**config.mk**
```make
export PLATFORM = ihp-sg13g2
export DESIGN_NAME = hazard_ctrl
export DESIGN_NICKNAME = d
export VERILOG_FILES = /design/src/rtl/hazard_pkg.sv /design/src/rtl/hazard_dep_check.sv /design/src/rtl/hazard_ctrl.sv
export SDC_FILE = /design/constraint.sdc
export NUM_CORES = 1
export LEC_CHECK = 0
export BUFFER_PORTS_ARGS = -buffer_cell sg13g2_buf_2
export CORE_AREA = 22 22 85 88
export CTS_CLUSTER_SIZE = 4
export DETAILED_ROUTE_END_ITERATION = 7
export DIE_AREA = 0 0 107 110
export MAX_ROUTING_LAYER = Metal4
export PLACE_DENSITY = 0.67
export SETUP_SLACK_MARGIN = 0.2
export SLEW_MARGIN = 20
export SYNTH_ARGS = -nofsm -noshare
export SYNTH_HDL_FRONTEND = slang
export SYNTH_SLANG_ARGS = --single-unit
```
**constraint.sdc**
```tcl
create_clock -name clk -period 0.8 [get_ports clk]
set_input_delay 0.08 -clock clk [delete_from_list [all_inputs] [get_ports clk]]
set_output_delay 0.08 -clock clk [all_outputs]
set_load 0.02 [all_outputs]
```
**src/rtl/hazard_pkg.sv**
```systemverilog
// Shared types and constants for the 3-stage pipeline hazard controller.
package hazard_pkg;

    // Controller states: normal issue, waiting on load data, squashing the wrong path
    typedef enum logic [1:0] {
        RUN     = 2'd0,
        LD_WAIT = 2'd1,
        FLUSH   = 2'd2
    } hz_state_t;

    // Forwarding-mux select encodings
    localparam logic [1:0] FWD_RF  = 2'd0;
    localparam logic [1:0] FWD_ALU = 2'd1;
    localparam logic [1:0] FWD_LD  = 2'd2;

    // Source of the forwarded value for an instruction sitting in MW
    function automatic logic [1:0] fwd_select(input logic is_load);
        return is_load ? FWD_LD : FWD_ALU;
    endfunction

endpackage

```
**src/rtl/hazard_dep_check.sv**
```systemverilog
// Single-operand dependency check against the instruction in MW.
// Produces the hit flag and the forwarding select for that operand.
module hazard_dep_check
    import hazard_pkg::*;
(
    input  logic [4:0] rs,
    input  logic       used,
    input  logic [4:0] rd,
    input  logic       reg_wr,
    input  logic       is_load,
    output logic       hit,
    output logic [1:0] sel
);

    // x0 is hardwired to zero, so a write to it is never forwarded
    assign hit = used & reg_wr & (rd != 5'd0) & (rd == rs);
    assign sel = hit ? fwd_select(is_load) : FWD_RF;

endmodule

```
**src/rtl/hazard_ctrl.sv**
```systemverilog
// Pipeline hazard controller for the 3-stage RV32I core
// (Fetch | Decode/Execute | Memory/Writeback).
//  - forwarding selects for both DE operands
//  - global freeze while a load in MW waits on data memory
//  - two-cycle squash after a taken branch (synchronous imem adds one wrong-path fetch)
// Optional build macro: HAZARD_CTRL_PERF_EN enables freeze/flush cycle counters;
// without it the counter ports are tied to zero.
module hazard_ctrl
    import hazard_pkg::*;
#(
    parameter int XLEN = 32
) (
    input  logic            clk,
    input  logic            rst,
    input  logic [4:0]      de_rs1,
    input  logic [4:0]      de_rs2,
    input  logic            de_rs1_used,
    input  logic            de_rs2_used,
    input  logic [4:0]      mw_rd,
    input  logic            mw_reg_wr,
    input  logic            mw_is_load,
    input  logic            dmem_ready,
    input  logic            br_taken,
    output logic [1:0]      fwd_sel_a,
    output logic [1:0]      fwd_sel_b,
    output logic            stall_f,
    output logic            stall_de,
    output logic            stall_mw,
    output logic            flush_de,
    output logic [XLEN-1:0] perf_freeze_cnt,
    output logic [XLEN-1:0] perf_flush_cnt
);

    hz_state_t state_reg;
    hz_state_t state_next;

    logic            frz;
    logic [1:0][4:0] rs_vec;
    logic [1:0]      used_vec;
    logic [1:0]      hit_vec;
    logic [1:0][1:0] sel_vec;

    assign frz = mw_is_load & mw_reg_wr & ~dmem_ready;

    assign rs_vec[0]   = de_rs1;
    assign rs_vec[1]   = de_rs2;
    assign used_vec[0] = de_rs1_used;
    assign used_vec[1] = de_rs2_used;

    // Operand index 0 is A (rs1), index 1 is B (rs2)
    genvar gi;
    generate
        for (gi = 0; gi < 2; gi++) begin : g_dep
            hazard_dep_check u_dep (
                .rs      (rs_vec[gi]),
                .used    (used_vec[gi]),
                .rd      (mw_rd),
                .reg_wr  (mw_reg_wr),
                .is_load (mw_is_load),
                .hit     (hit_vec[gi]),
                .sel     (sel_vec[gi])
            );
        end
    endgenerate

    // State register
    always_ff @(posedge clk) begin
        if (rst) begin
            state_reg <= RUN;
        end else begin
            state_reg <= state_next;
        end
    end

    // Next-state: a freeze always wins; a branch in DE only acts once unfrozen
    always_comb begin
        state_next = state_reg;
        case (state_reg)
            RUN, LD_WAIT: begin
                if (frz) begin
                    state_next = LD_WAIT;
                end else if (br_taken) begin
                    state_next = FLUSH;
                end else begin
                    state_next = RUN;
                end
            end
            FLUSH: begin
                // DE holds a squashed fetch, so br_taken is meaningless here
                state_next = frz ? FLUSH : RUN;
            end
            default: state_next = RUN;
        endcase
    end

    // Mealy outputs; everything is forced quiet while reset is held
    always_comb begin
        stall_f   = 1'b0;
        stall_de  = 1'b0;
        stall_mw  = 1'b0;
        flush_de  = 1'b0;
        fwd_sel_a = FWD_RF;
        fwd_sel_b = FWD_RF;
        if (!rst) begin
            stall_f  = frz;
            stall_de = frz;
            stall_mw = frz;
            case (state_reg)
                RUN, LD_WAIT: begin
                    flush_de  = br_taken & ~frz;
                    fwd_sel_a = hit_vec[0] ? sel_vec[0] : FWD_RF;
                    fwd_sel_b = hit_vec[1] ? sel_vec[1] : FWD_RF;
                end
                FLUSH: begin
                    // Second wrong-path instruction: kill it, no forwarding to junk
                    flush_de = 1'b1;
                end
                default: begin
                    flush_de = 1'b0;
                end
            endcase
        end
    end

`ifdef HAZARD_CTRL_PERF_EN
    logic [XLEN-1:0] freeze_cnt_reg;
    logic [XLEN-1:0] flush_cnt_reg;

    // Free-running event counters, wrapping naturally at 2^XLEN
    always_ff @(posedge clk) begin
        if (rst) begin
            freeze_cnt_reg <= '0;
            flush_cnt_reg  <= '0;
        end else begin
            if (frz) begin
                freeze_cnt_reg <= freeze_cnt_reg + XLEN'(1);
            end
            if (flush_de) begin
                flush_cnt_reg <= flush_cnt_reg + XLEN'(1);
            end
        end
    end

    assign perf_freeze_cnt = freeze_cnt_reg;
    assign perf_flush_cnt  = flush_cnt_reg;
`else
    assign perf_freeze_cnt = '0;
    assign perf_flush_cnt  = '0;
`endif

endmodule

```
; ---- Word-level counts from Yosys, hierarchy flattened
; Index checks and enable logic that the tools add are counted.
[word_totals]
mem_bits_ro = 0
latch_bits = 0
ram_bits = 0
reg_bits = 2
output_inout_bits = 72
word_cells = 33
memories = 0
inputBits = 23
[op_classes]
multipliers = 0
n_lt_le_gt_ge = 0
n_bitwise = 11
n_eq_ne = 4
muxes = 14
div = 0
n_reduce_logical = 3
shifts = 0
addsub = 0
[ops]
columns = op, n
row1 = two-way mux 2 bit, 10
row2 = equality test 5 bit, 2
row3 = AND 1 bit, 9
row4 = nonzero test 5 bit, 1
row5 = one-hot mux 2 bit (2 select lines), 1
row6 = equality test 2 x 1 -> 1 bit (second input constant), 1
row7 = equality test 2 bit (second input constant), 1
row8 = logical NOT 2 bit, 1
row9 = two-way mux 1 bit, 2
row10 = NOT 1 bit, 2
row11 = one-hot mux 1 bit (2 select lines), 1
row12 = OR reduction 2 bit, 1

; ---- Logic depth before layout (Yosys ltp)
; Gate-level depths: netlist of run 1.
[logic_depth]
ltp_word = 6
ltp_mapped = 3
mapped_depth_nobuf = 3

; ---- Hierarchy
; A second synthesis of run 1 with hierarchy kept.
[unflattened]
hier_cells = 113
area_unflattened_um2 = 1081.4
[modules_own_cells]
columns = mod, n_inst, area_per_inst_um2, seq_area_each_um2, cells_each
row1 = hazard_ctrl, 1, 733.0, 98.0, 83
row2 = hazard_dep_check, 2, 174.2, 0.0, 15

; ---- Worst setup path after synthesis of run 1
; Ideal clock, no wire load.
[synth_path]
kind = flip-flop to output port
from = reg state_reg[1]
to = out fwd_sel_a[0]
slack_ns = 0.006
required_time_ns = 0.720
path_buffers = 0
path_stages_with_launch = 4
arrival_time_ns = 0.714
path_cell_list = dfrbpq_1 > nor2_1 > nand3b_1 > nor4_1
[synth_via]
elab_chain_len = 4
word_cells_on_any_way = 5
classes_between = 1 x eq/ne / 2 x mux / 2 x reduce/logical
[synth_lines]
columns = element, line
row1 = start: declaration, hazard_ctrl.sv:34  ; hz_state_t state_reg;
row2 = start signal: assignment, hazard_ctrl.sv:71  ; state_reg <= state_next;
row3 = equality test 2 x 1 -> 1 bit or logical NOT 2 bit (tied branches), hazard_ctrl.sv:108  ; case (state_reg)
row4 = OR reduction 2 bit *, hazard_ctrl.sv:108
row5 = two-way mux 2 bit *, hazard_ctrl.sv:108
row6 = two-way mux 2 bit *, hazard_ctrl.sv:104  ; if (!rst) begin
row7 = end: declaration, hazard_ctrl.sv:24  ; output logic [1:0] fwd_sel_a,
; Every way passes the cells marked *; elsewhere a longest branch is shown, timed or not.

; ---- Worst setup path in the final report of run 1
[layout_path]
from = reg state_reg[1]
to = out flush_de
[layout_via]
elab_chain_len = 4
word_cells_on_any_way = 6
classes_between = 2 x eq/ne / 2 x mux / 2 x reduce/logical
[layout_lines]
columns = element, line
row1 = equality test 2 x 1 -> 1 bit or logical NOT 2 bit (tied branches), hazard_ctrl.sv:108
row2 = OR reduction 2 bit, hazard_ctrl.sv:108
row3 = one-hot mux 1 bit (2 select lines) *, hazard_ctrl.sv:108
row4 = two-way mux 1 bit *, hazard_ctrl.sv:104
row5 = end: declaration, hazard_ctrl.sv:29  ; output logic flush_de,
; Marked as above.

==> impl_results.md, run 1 <==
- Status: finished with violations
- Failing checks: setup timing
- GPL Wtd Cong: 0.719
- Critical path capture point type: output port
- Top cell type's share of synthesized area: 50.8%
- Total power: 548 uW
- Ranking of synthesized cells by area: buf_1, xnor2_1, dfrbpq_1
- Worst reg2reg path startpoint: state_reg[1]
- Synth cell count leaders: buf_1, xnor2_1, nor4_1, nand3b_1
- Final setup TNS: -0.277 ns
- Initial core utilization: 23.3%
- Switching Share: 42.0%
- Iter 0 DRT Violations: 15
- Io pins: 95
- Fmax: 1140 MHz
- Metal3 Routed Length: 1610 um
- Core area: 4040 um^2
- Critical Path Fanout Max: 3
- Lkg Pwr: 163 nW
- Crit path cell chain: buf_1, buf_8, nand3b_1, a21oi_1, buf_2
- WP data required: 0.72 ns
- Detailed placement HPWL: 3230 um
- ANT nets after route: 0
- RSZ-0062 raised after global routing: yes
- GRT Total Usage: 5.60%
- IO Port Bufs: 30
- Worst rel slew slack: 92.5%
- TritonCTS clock tree: done
- Clk pwr share: 22.6%
- Sequential power share: 26.1%
- Worst setup startpoint: state_reg[1]
- Combinational power share: 51.2%
- Power Dens Cells: 361 nW/um^2
- Die Area: 11,800 um^2
- Congestion Overflow GR: 0
- Placed cell areas: 1290 um^2
- Vias per std cell: 3.26
- Final Util: 37.6%
- Max cap viols: 0
- Count leader, synth: buf_1
- Pint: 318 uW
- Via count: 485
- Die H: 110 um
- Tapcells: 0
- Final setup margin: -0.0787 ns
- Syn_area_per_cell: 9.34 um^2
- CP Class: reg -> out
- Die W: 107 um
- Largest net degree at the start of global routing: 6
- Num rows: 17
- Drt wl/cell: 24.7 um
- Pins over their fanout limit: 0
- Cell Area, Synth: 943 um^2
- Crit path time final: 0.879 ns
- Post-Route Skew: 0.00621 ns
- Max reg flops: 2
- Min Hold Slack: 0.111 ns
- Final Hold Viols: 0
- Metal4 routed WL: 34 um
- Slowest cell on the critical path: dfrbpq_2
- Number of remaining DRC errors: 0
- Share of layout cells above drive strength 1: 28.9%
- DRT Pass-1 Iters: 4
- Critical path's largest stage delay: 0.18 ns
- CP Launch Type: flop
- Final instance area: 1520 um^2
- Syn-to-layout area delta: 61.0%
- Vias in the first global route: 567
- Wire length on Metal2: 2040 um
- First-pass GRT wire length: 4720 um
- Tightest Hold Check Type: in -> reg
- Clock slew at reported path FFs: 0.02 ns
- Sequential area share after synthesis: 10.4%
- CTS Sinks: 2
- Hold_buf cts: 0
- Period Utilization, post-route: 110%
- Clk Latency, worst-skew pair: 0.13 ns
- Cts bufs inserted: 3
- Net switching power: 230 uW
- Final Net Count: 173
- Clk root buf: buf_2
- Cell taking the most area after synthesis: buf_1
- # H-tree levels: 1
- N_diodes: 0
- Worst EP arrival: 0.80 ns
- Yosys cell types: 16
- Antenna violations before repair: 0
- Final Slew Violations: 0
- Synth warnings: 1
- Post-synth top flop: dfrbpq_1
- Longest Clk Path Bufs: 2
- Slew @ Worst Pin: 0.188 ns
- # setup viols final: 5
- Hold_sp: rst
- Syn Inst Count: 101
- DRT Wirelength: 3680 um
- Worst VDD drop: 1.22 mV
- Synth Register Bits: 2
==> power by group through the flow <==
stage	combinational, mW	clock [mW]	sequential [mW]
floorplan	0.229	0	0.144
global placement	0.227	0	0.145
detailed placement	0.227	0	0.145
CTS	0.248	0.127	0.143
global route	0.308	0.143	0.144
finish	0.281	0.124	0.143
==> cells in the final DEF, fill, tap and decap left out <==
cell type,Yosys,final
nor2b_1,1,1
nor3_1,1,1
nor4_1,5,1
tielo,1,64
dfrbpq_1,2,1
dfrbpq_2,0,1
nor2_2,0,2
or2_1,1,1
buf_2,0,30
xnor2_1,10,10
nand4_1,2,2
buf_8,0,5
tiehi,1,2
nor4_2,0,4
nand2_1,2,2
nand3_1,1,1
buf_16,0,1
buf_1,66,14
nand3b_1,3,3
a21oi_1,2,2
nand2b_1,1,1
==> worst paths after layout <==
check                                    end  slack, ns  depth (start not counted)
worst min-delay path            state_reg[1]       0.11                          2
worst max register to register  state_reg[1]       0.01                          6
worst max-delay path                flush_de      -0.08                          5
worst min register to register  state_reg[0]       0.41                          3
==> cells by family after synthesis <==
| family | synth area share, % |
|---|---|
| buffers and inverters | 50.8 |
| XOR/XNOR | 15.4 |
| flip-flops | 10.4 |
| AO/OA/AOI/OAI | 1.92 |
| other | 1.54 |
| AND/OR/NAND/NOR | 20.0 |
==> critical path: cells and delay by family (launching register included) <==
family	cells	cell delay [ns]
simple gates	1	0.12
flops	1	0.18
buf+inv	3	0.28
compound gates	1	0.10
==> routing by layer <==
metal | global-route usage [%] | share of wire (%)
Metal2 | 10.4 | 55
Metal3 | 6.24 | 44
Metal4 | 0 | 0.92
Metal5 | - | 0
==> per-stage QoR <==
| step | setup WS, ns | instances |
|---|---|---|
| floorplan | 0.128 | 165 |
| global placement | -0.0578 | 134 |
| detailed placement | -0.0622 | 134 |
| CTS | -0.0638 | 143 |
| global route | -0.155 | 149 |
| finish | -0.0787 | 149 |
==> cell type report <==
class	count	area, um^2
Sequential cell	2	99.8
Multi-Input combinational cell	31	403
Clock buffer	4	34.5
Tie cell	66	479
Timing Repair Buffer	46	503
Fill cell	283	2520
==> what timing repair did <==
item                       4_1_cts  5_1_grt
resized for setup                7        2
pin swaps                        5        2
setup buffers                    5        6
gates cloned                     0        0
setup endpoints to repair        8        9
Power figures use the tool's default switching activity.
==> inputs of run 2 (changes only) <==
BUFFER_PORTS_ARGS = unset   (was -buffer_cell sg13g2_buf_2)
CTS_BUF_LIST = sg13g2_buf_4 sg13g2_buf_8 sg13g2_buf_16   (was unset)
DONT_BUFFER_PORTS = 1   (was unset)
PLACE_DENSITY = unset   (was 0.67)
==> run 2 against run 1 <==
  * The flow still finishes with violations (setup timing)
  * Sequential cell count unchanged
  * Die area did not move
  * Non-clock buffer count decreased by 40
  * Critical path type unchanged
  * Largest power group unchanged
==> impl_results.md, run 2 (synthesis results as in run 1) <==
- Net switching power: 216 uW
- Die Area: 11,800 um^2
- CTS Sinks: 2
- Initial core utilization: 23.3%
- Clk pwr share: 34.4%
- Reg2reg path depth: 5
- IO Port Bufs: 0
- Detailed placement HPWL: 2980 um
- Critical path capture point type: output port
- Critical Path Fanout Max: 3
- Final non-filler cell total: 109
- DRT Wirelength: 3290 um
- Switching Share: 40.2%
- N_diodes: 0
- Final Slew Violations: 0
- Number of remaining DRC errors: 0
- Status: finished with violations
- # H-tree levels: 1
- Cts bufs inserted: 3
- Slew @ Worst Pin: 0.268 ns
- CP Class: reg -> out
- Hold_sp: mw_is_load
- Worst flop-to-flop path endpoint: state_reg[1]
- Final Util: 27.6%
- Period Utilization, post-route: 110%
- Min Hold Slack: 0.123 ns
- Pins over their fanout limit: 0
- GPL Wtd Cong: 0.760
- Max cap viols: 0
- Final Hold Viols: 0
- ANT nets after route: 0
- Hold EP: state_reg[0]
- Clk root buf: buf_4
- Worst VDD drop: 1.54 mV
- # setup viols final: 5
- Failing checks: setup timing
- RSZ-0062 raised after global routing: yes
- Slowest cell on the critical path: dfrbpq_2
- Hold path depth: 3
- Sequential power share: 26.6%
- Via count: 363
- Critical path's largest stage delay: 0.18 ns
- GRT Total Usage: 5.20%
- Tapcells: 0
- Worst EP arrival: 0.80 ns
- CP Launch Type: flop
- Final setup margin: -0.0773 ns
- Num rows: 17
- Worst rel slew slack: 89.3%
- Die H: 110 um
- Worst reg2reg path startpoint: state_reg[1]
- Antenna violations before repair: 0
- Drt wl/cell: 30.2 um
- Lkg Pwr: 182 nW
- Power Dens Cells: 483 nW/um^2
- Syn-to-layout area delta: 18.1%
- Post-Route Skew: 0.00122 ns
- Crit path cell chain: buf_1, buf_8, nand3b_1, a21oi_2
- Pint: 322 uW
- WP data required: 0.72 ns
- TritonCTS clock tree: done
- Clk Latency, worst-skew pair: 0.15 ns
- Reg2Reg Setup Slack: 0.01 ns
- Congestion Overflow GR: 0
- First-pass GRT wire length: 4330 um
- Vias per std cell: 3.33
- Most common cell after layout, fill and taps aside: tielo
- Fmax: 1140 MHz
- Iter 0 DRT Violations: 7
- Share of layout cells above drive strength 1: 12.8%
- Clock slew at reported path FFs: 0.03 ns
- Top delay family on crit path: flip-flops
- Core area: 4040 um^2
- CP bufs+invs: 2
- DRT Pass-1 Iters: 2
- Tightest Hold Check Type: in -> reg
- Placed Instances: 100
- Vias in the first global route: 437
- Crit path time final: 0.877 ns
- Die W: 107 um
- Max reg flops: 2
- Combinational power share: 39.0%
- Largest net degree at the start of global routing: 5
- Longest Clk Path Bufs: 2
- Highest-count cells in the layout ignoring fill and taps: tielo, xnor2_1, nor4_2, buf_4, nand3b_1
- Final Net Count: 133
- Io pins: 95
## run 2: cell count changes in the layout (fill, tap and decap cells not counted)
cell           before  now
a21oi_1             2    1
a21oi_2             0    1
buf_1              14    2
buf_16              1    0
buf_2              30    1
buf_4               0    4
buf_8               5    1
dlygate4sd3_1       0    1
inv_1               0    1
## run 2: layout make-up
| cell class | instances | area, um^2 |
|---|---|---|
| clock buffer | 3 | 43.5 |
| multi-input combinational | 31 | 408 |
| clock inverter | 1 | 5.44 |
| sequential | 2 | 99.8 |
| fill | 295 | 2930 |
| tie | 66 | 479 |
| timing repair buffer | 6 | 78.0 |
## run 2: how the worst max path moves through the flow
| stage | from | endpoint | slack, ns | cells past startpoint |
|---|---|---|---|---|
| final | state_reg[1] | flush_de | -0.08 | 4 |
| after global routing | state_reg[1] | fwd_sel_b[1] | -0.14 | 3 |
| after CTS | state_reg[1] | fwd_sel_b[1] | -0.10 | 3 |
| after detailed placement | mw_rd[2] | fwd_sel_b[1] | 0.04 | 3 |
| after global placement | mw_rd[2] | fwd_sel_b[1] | 0.06 | 3 |
| after floorplan | mw_rd[3] | fwd_sel_a[1] | 0.13 | 3 |
## run 2: timing repair
| item | CTS | global route |
|---|---|---|
| hold endpoints to repair | 2 | 0 |
| setup buffers | 4 | 0 |
| hold buffers | 1 | 0 |
| setup endpoints to repair | 8 | 6 |
| resized for setup | 3 | 0 |
| pin swaps | 4 | 1 |
## run 2: power groups by stage
| stage | clock [mW] | combinational (mW) | sequential, mW |
|---|---|---|---|
| global placement | 0 | 0.172 | 0.145 |
| global route | 0.200 | 0.230 | 0.143 |
| CTS | 0.189 | 0.190 | 0.143 |
| detailed placement | 0 | 0.173 | 0.145 |
| finish | 0.185 | 0.210 | 0.143 |
| floorplan | 0 | 0.229 | 0.144 |
## run 2: metal layers
metal	track usage [%]	share of wire, %	routed length [um]	vias to the layer above
Metal2	9.52	53	1760	156
Metal5	-	0	0	-
Metal4	0	0	0	0
Metal1	-	-	-	207
Metal3	5.89	47	1530	0
## run 2: worst min-delay path, stage by stage
cell and delay, ns:
nand3b_1 0.03, buf_4 0.09, nor3_1 0.03
## run 2: metrics by stage
stage	instance area [um^2]	setup slack, ns	setup TNS [ns]	total power, mW
2_1_floorplan	1460	0.128	0	0.374
3_3_place_gp	991	0.0580	0	0.316
3_5_place_dp	991	0.0393	0	0.318
4_1_cts	1110	-0.103	-0.358	0.522
5_1_grt	1110	-0.142	-0.620	0.573
6_report	1110	-0.0773	-0.286	0.538
==> inputs of run 3 (changes only) <==
ABC_AREA = 1   (was unset)
clock period = 0.82 ns   (was 0.8 ns; I/O delays follow)
==> run 3 against run 2 <==
  * The flow now finishes without violations
  * Total power increased by 3.5%
  * Combinational power increased by 18%
  * Clock skew decreased by 0.00081 ns
  * Clock-buffer cell count unchanged
  * Final cell count increased by 51%
  * Utilization increased by 9.0 points
  * Global-route usage increased by 1.0 points
  * First-iteration DRC count increased to 3.0 times the previous value
  * Clock power decreased by 9.7%
  * Sequential power about the same
  * Register-to-register slack improved by 0.06 ns
  * Critical path type unchanged
  * Highest routed layer is now Metal4
==> impl_results.md, run 3 <==
- Drt wl/cell: 23.8 um
- Tapcells: 0
- Critical path capture point type: output port
- CP Launch Type: flop
- Syn_area_per_cell: 8.50 um^2
- Congestion Overflow GR: 0
- Clk root buf: buf_4
- Synth warnings: 1
- Share of layout cells above drive strength 1: 32.1%
- Synth cell count leaders: buf_1, nand2_1, nand2_2, inv_1, inv_2
- Worst EP arrival: 0.71 ns
- N_diodes: 0
- # H-tree levels: 1
- Pins over their fanout limit: 0
- Reg2reg path depth: 6
- Critical Path Fanout Max: 3
- Metal3 Routed Length: 1950 um
- Min Hold Slack: 0.0699 ns
- Clock slew at reported path FFs: 0.02 ns
- Tightest Hold Check Type: in -> reg
- Syn-to-layout area delta: 15.3%
- Antenna violations before repair: 0
- Post-Route Skew: 0.000412 ns
- DRT Pass-1 Iters: 4
- Cell taking the most area after synthesis: buf_1
- Fmax: 1260 MHz
- Slowest cell on the critical path: dfrbpq_2
- Placed Instances: 153
- Max cap viols: 0
- Highest-count cells in the layout ignoring fill and taps: tielo, nand2_2, nand2_1
- Crit path cell chain: inv_4, nand3_1, nor3_2, buf_2
- TritonCTS clock tree: done
- RSZ-0062 raised after global routing: yes
- Worst setup startpoint: state_reg[1]
- Io pins: 95
- Iter 0 DRT Violations: 21
- Final non-filler cell total: 165
- Core area: 4040 um^2
- Die W: 107 um
- Critical path depth: 4
- GRT Total Usage: 6.25%
- CP bufs+invs: 2
- Top delay family on crit path: simple AND/OR/NAND/NOR gates
- Vias in the first global route: 654
- Sequential area share after synthesis: 7.64%
- Placed cell areas: 1300 um^2
- Most common cell after layout, fill and taps aside: tielo
- Count leader, synth: buf_1
- Wire length on Metal2: 1920 um
- Die Area: 11,800 um^2
- IO Port Bufs: 0
- Detailed placement HPWL: 3580 um
- Hold_buf cts: 0
- Top cell type's share of synthesized area: 37.3%
- Xor and xnor area share after synthesis: 0%
- Power Dens Cells: 376 nW/um^2
- Crit path time final: 0.795 ns
- Final Net Count: 190
- CP Class: reg -> out
- Final instance area: 1480 um^2
- Synth Register Bits: 2
- Slew @ Worst Pin: 0.148 ns
- Vias per std cell: 3.49
- Worst Setup EP: fwd_sel_a[0]
- Lkg Pwr: 157 nW
- Reg2Reg Setup Slack: 0.07 ns
- Post-synthesis mux area share: 0%
- Critical path's largest stage delay: 0.19 ns
- Clk Latency, worst-skew pair: 0.15 ns
- Final Slew Violations: 0
- Status: complete, no violations
- Simple-gate share of the synthesized area: 41.0%
- Worst flop-to-flop path endpoint: state_reg[0]
- WP data required: 0.74 ns
- Final Hold Viols: 0
- Worst reg2reg path startpoint: state_reg[1]
- Num rows: 17
- Cell Area, Synth: 1280 um^2
- Final Util: 36.6%
- Max reg flops: 2
- Number of remaining DRC errors: 0
- Initial core utilization: 31.7%
- Metal4 routed WL: 66 um
- Yosys cell types: 20
- Largest family of logic cells by synthesized area: buffers and inverters
- DRT Wirelength: 3930 um
- Area of the multi-input gates: 608 um^2
- Period Utilization, post-route: 97.0%
- Ranking of synthesized cells by area: buf_1, nand2_2, nand2_1
- Compound-gate portion of the synthesized area: 2.26%
- # setup viols final: 0
- Worst VDD drop: 1.95 mV
- First-pass GRT wire length: 5240 um
- Worst rel slew slack: 94.1%
- Die H: 110 um
- Seq. cell area: 99.8 um^2
- Cts bufs inserted: 3
- Longest Clk Path Bufs: 2
- ANT nets after route: 0
- Largest net degree at the start of global routing: 5
- Fillcell total: 301
- Syn Inst Count: 151
- Post-synth top flop: dfrbpq_1
- CTS Sinks: 2
- GPL Wtd Cong: 0.716
- Via count: 576
[run 3: cells by family after synthesis]
| family | after synthesis |
|---|---|
| other | 2 |
| AOI/OAI and AO/OA | 3 |
| DFF | 2 |
| buffers and inverters | 87 |
| and+or+nand+nor | 57 |
[run 3: repair_timing]
| action | CTS | global route |
|---|---|---|
| resized for setup | 12 | 8 |
| setup endpoints to repair | 8 | 10 |
| setup buffers | 8 | 1 |
| pin swaps | 7 | 5 |
| gates cloned | 0 | 0 |
[run 3: cell type report]
class | instances | area share [%]
sequential | 2 | 6.75
multi-input combinational | 60 | 41.1
inverter | 21 | 9.69
clock buffer | 3 | 2.94
timing repair buffer | 13 | 7.12
tie | 66 | 32.4
[run 3: power breakdown]
group	internal, mW	switching, mW	total [mW]
combinational	0.0501	0.197	0.248
sequential	0.139	0.00268	0.142
clock	0.132	0.0351	0.167
total	0.321	0.235	0.557
[run 3: worst min-delay path: stages]
cell	delay (ns)
nor3_2	0.03
nand2_2	0.04
nor2b_1	0.03
[run 3: metal layers]
metal / share of wire (%) / track usage (%)
Metal5: 0 / -
Metal3: 50 / 7.71
Metal4: 1.7 / 0
Metal2: 49 / 10.6
[run 3: worst min-delay path by stage]
stage                    start            to  cells after the start
global placement           rst  state_reg[0]                      2
global route        dmem_ready  state_reg[0]                      3
detailed placement         rst  state_reg[0]                      2
finish              dmem_ready  state_reg[0]                      3
CTS                 dmem_ready  state_reg[0]                      3
floorplan                  rst  state_reg[0]                      2
[run 3: per-stage QoR]
step	TNS, ns	power (mW)	worst slack, ns
detailed placement	0	0.347	0.0903
CTS	0	0.535	0.0266
global placement	0	0.346	0.134
global route	-0.0259	0.591	-0.0125
floorplan	0	0.396	0.155
finish	0	0.557	0.0250
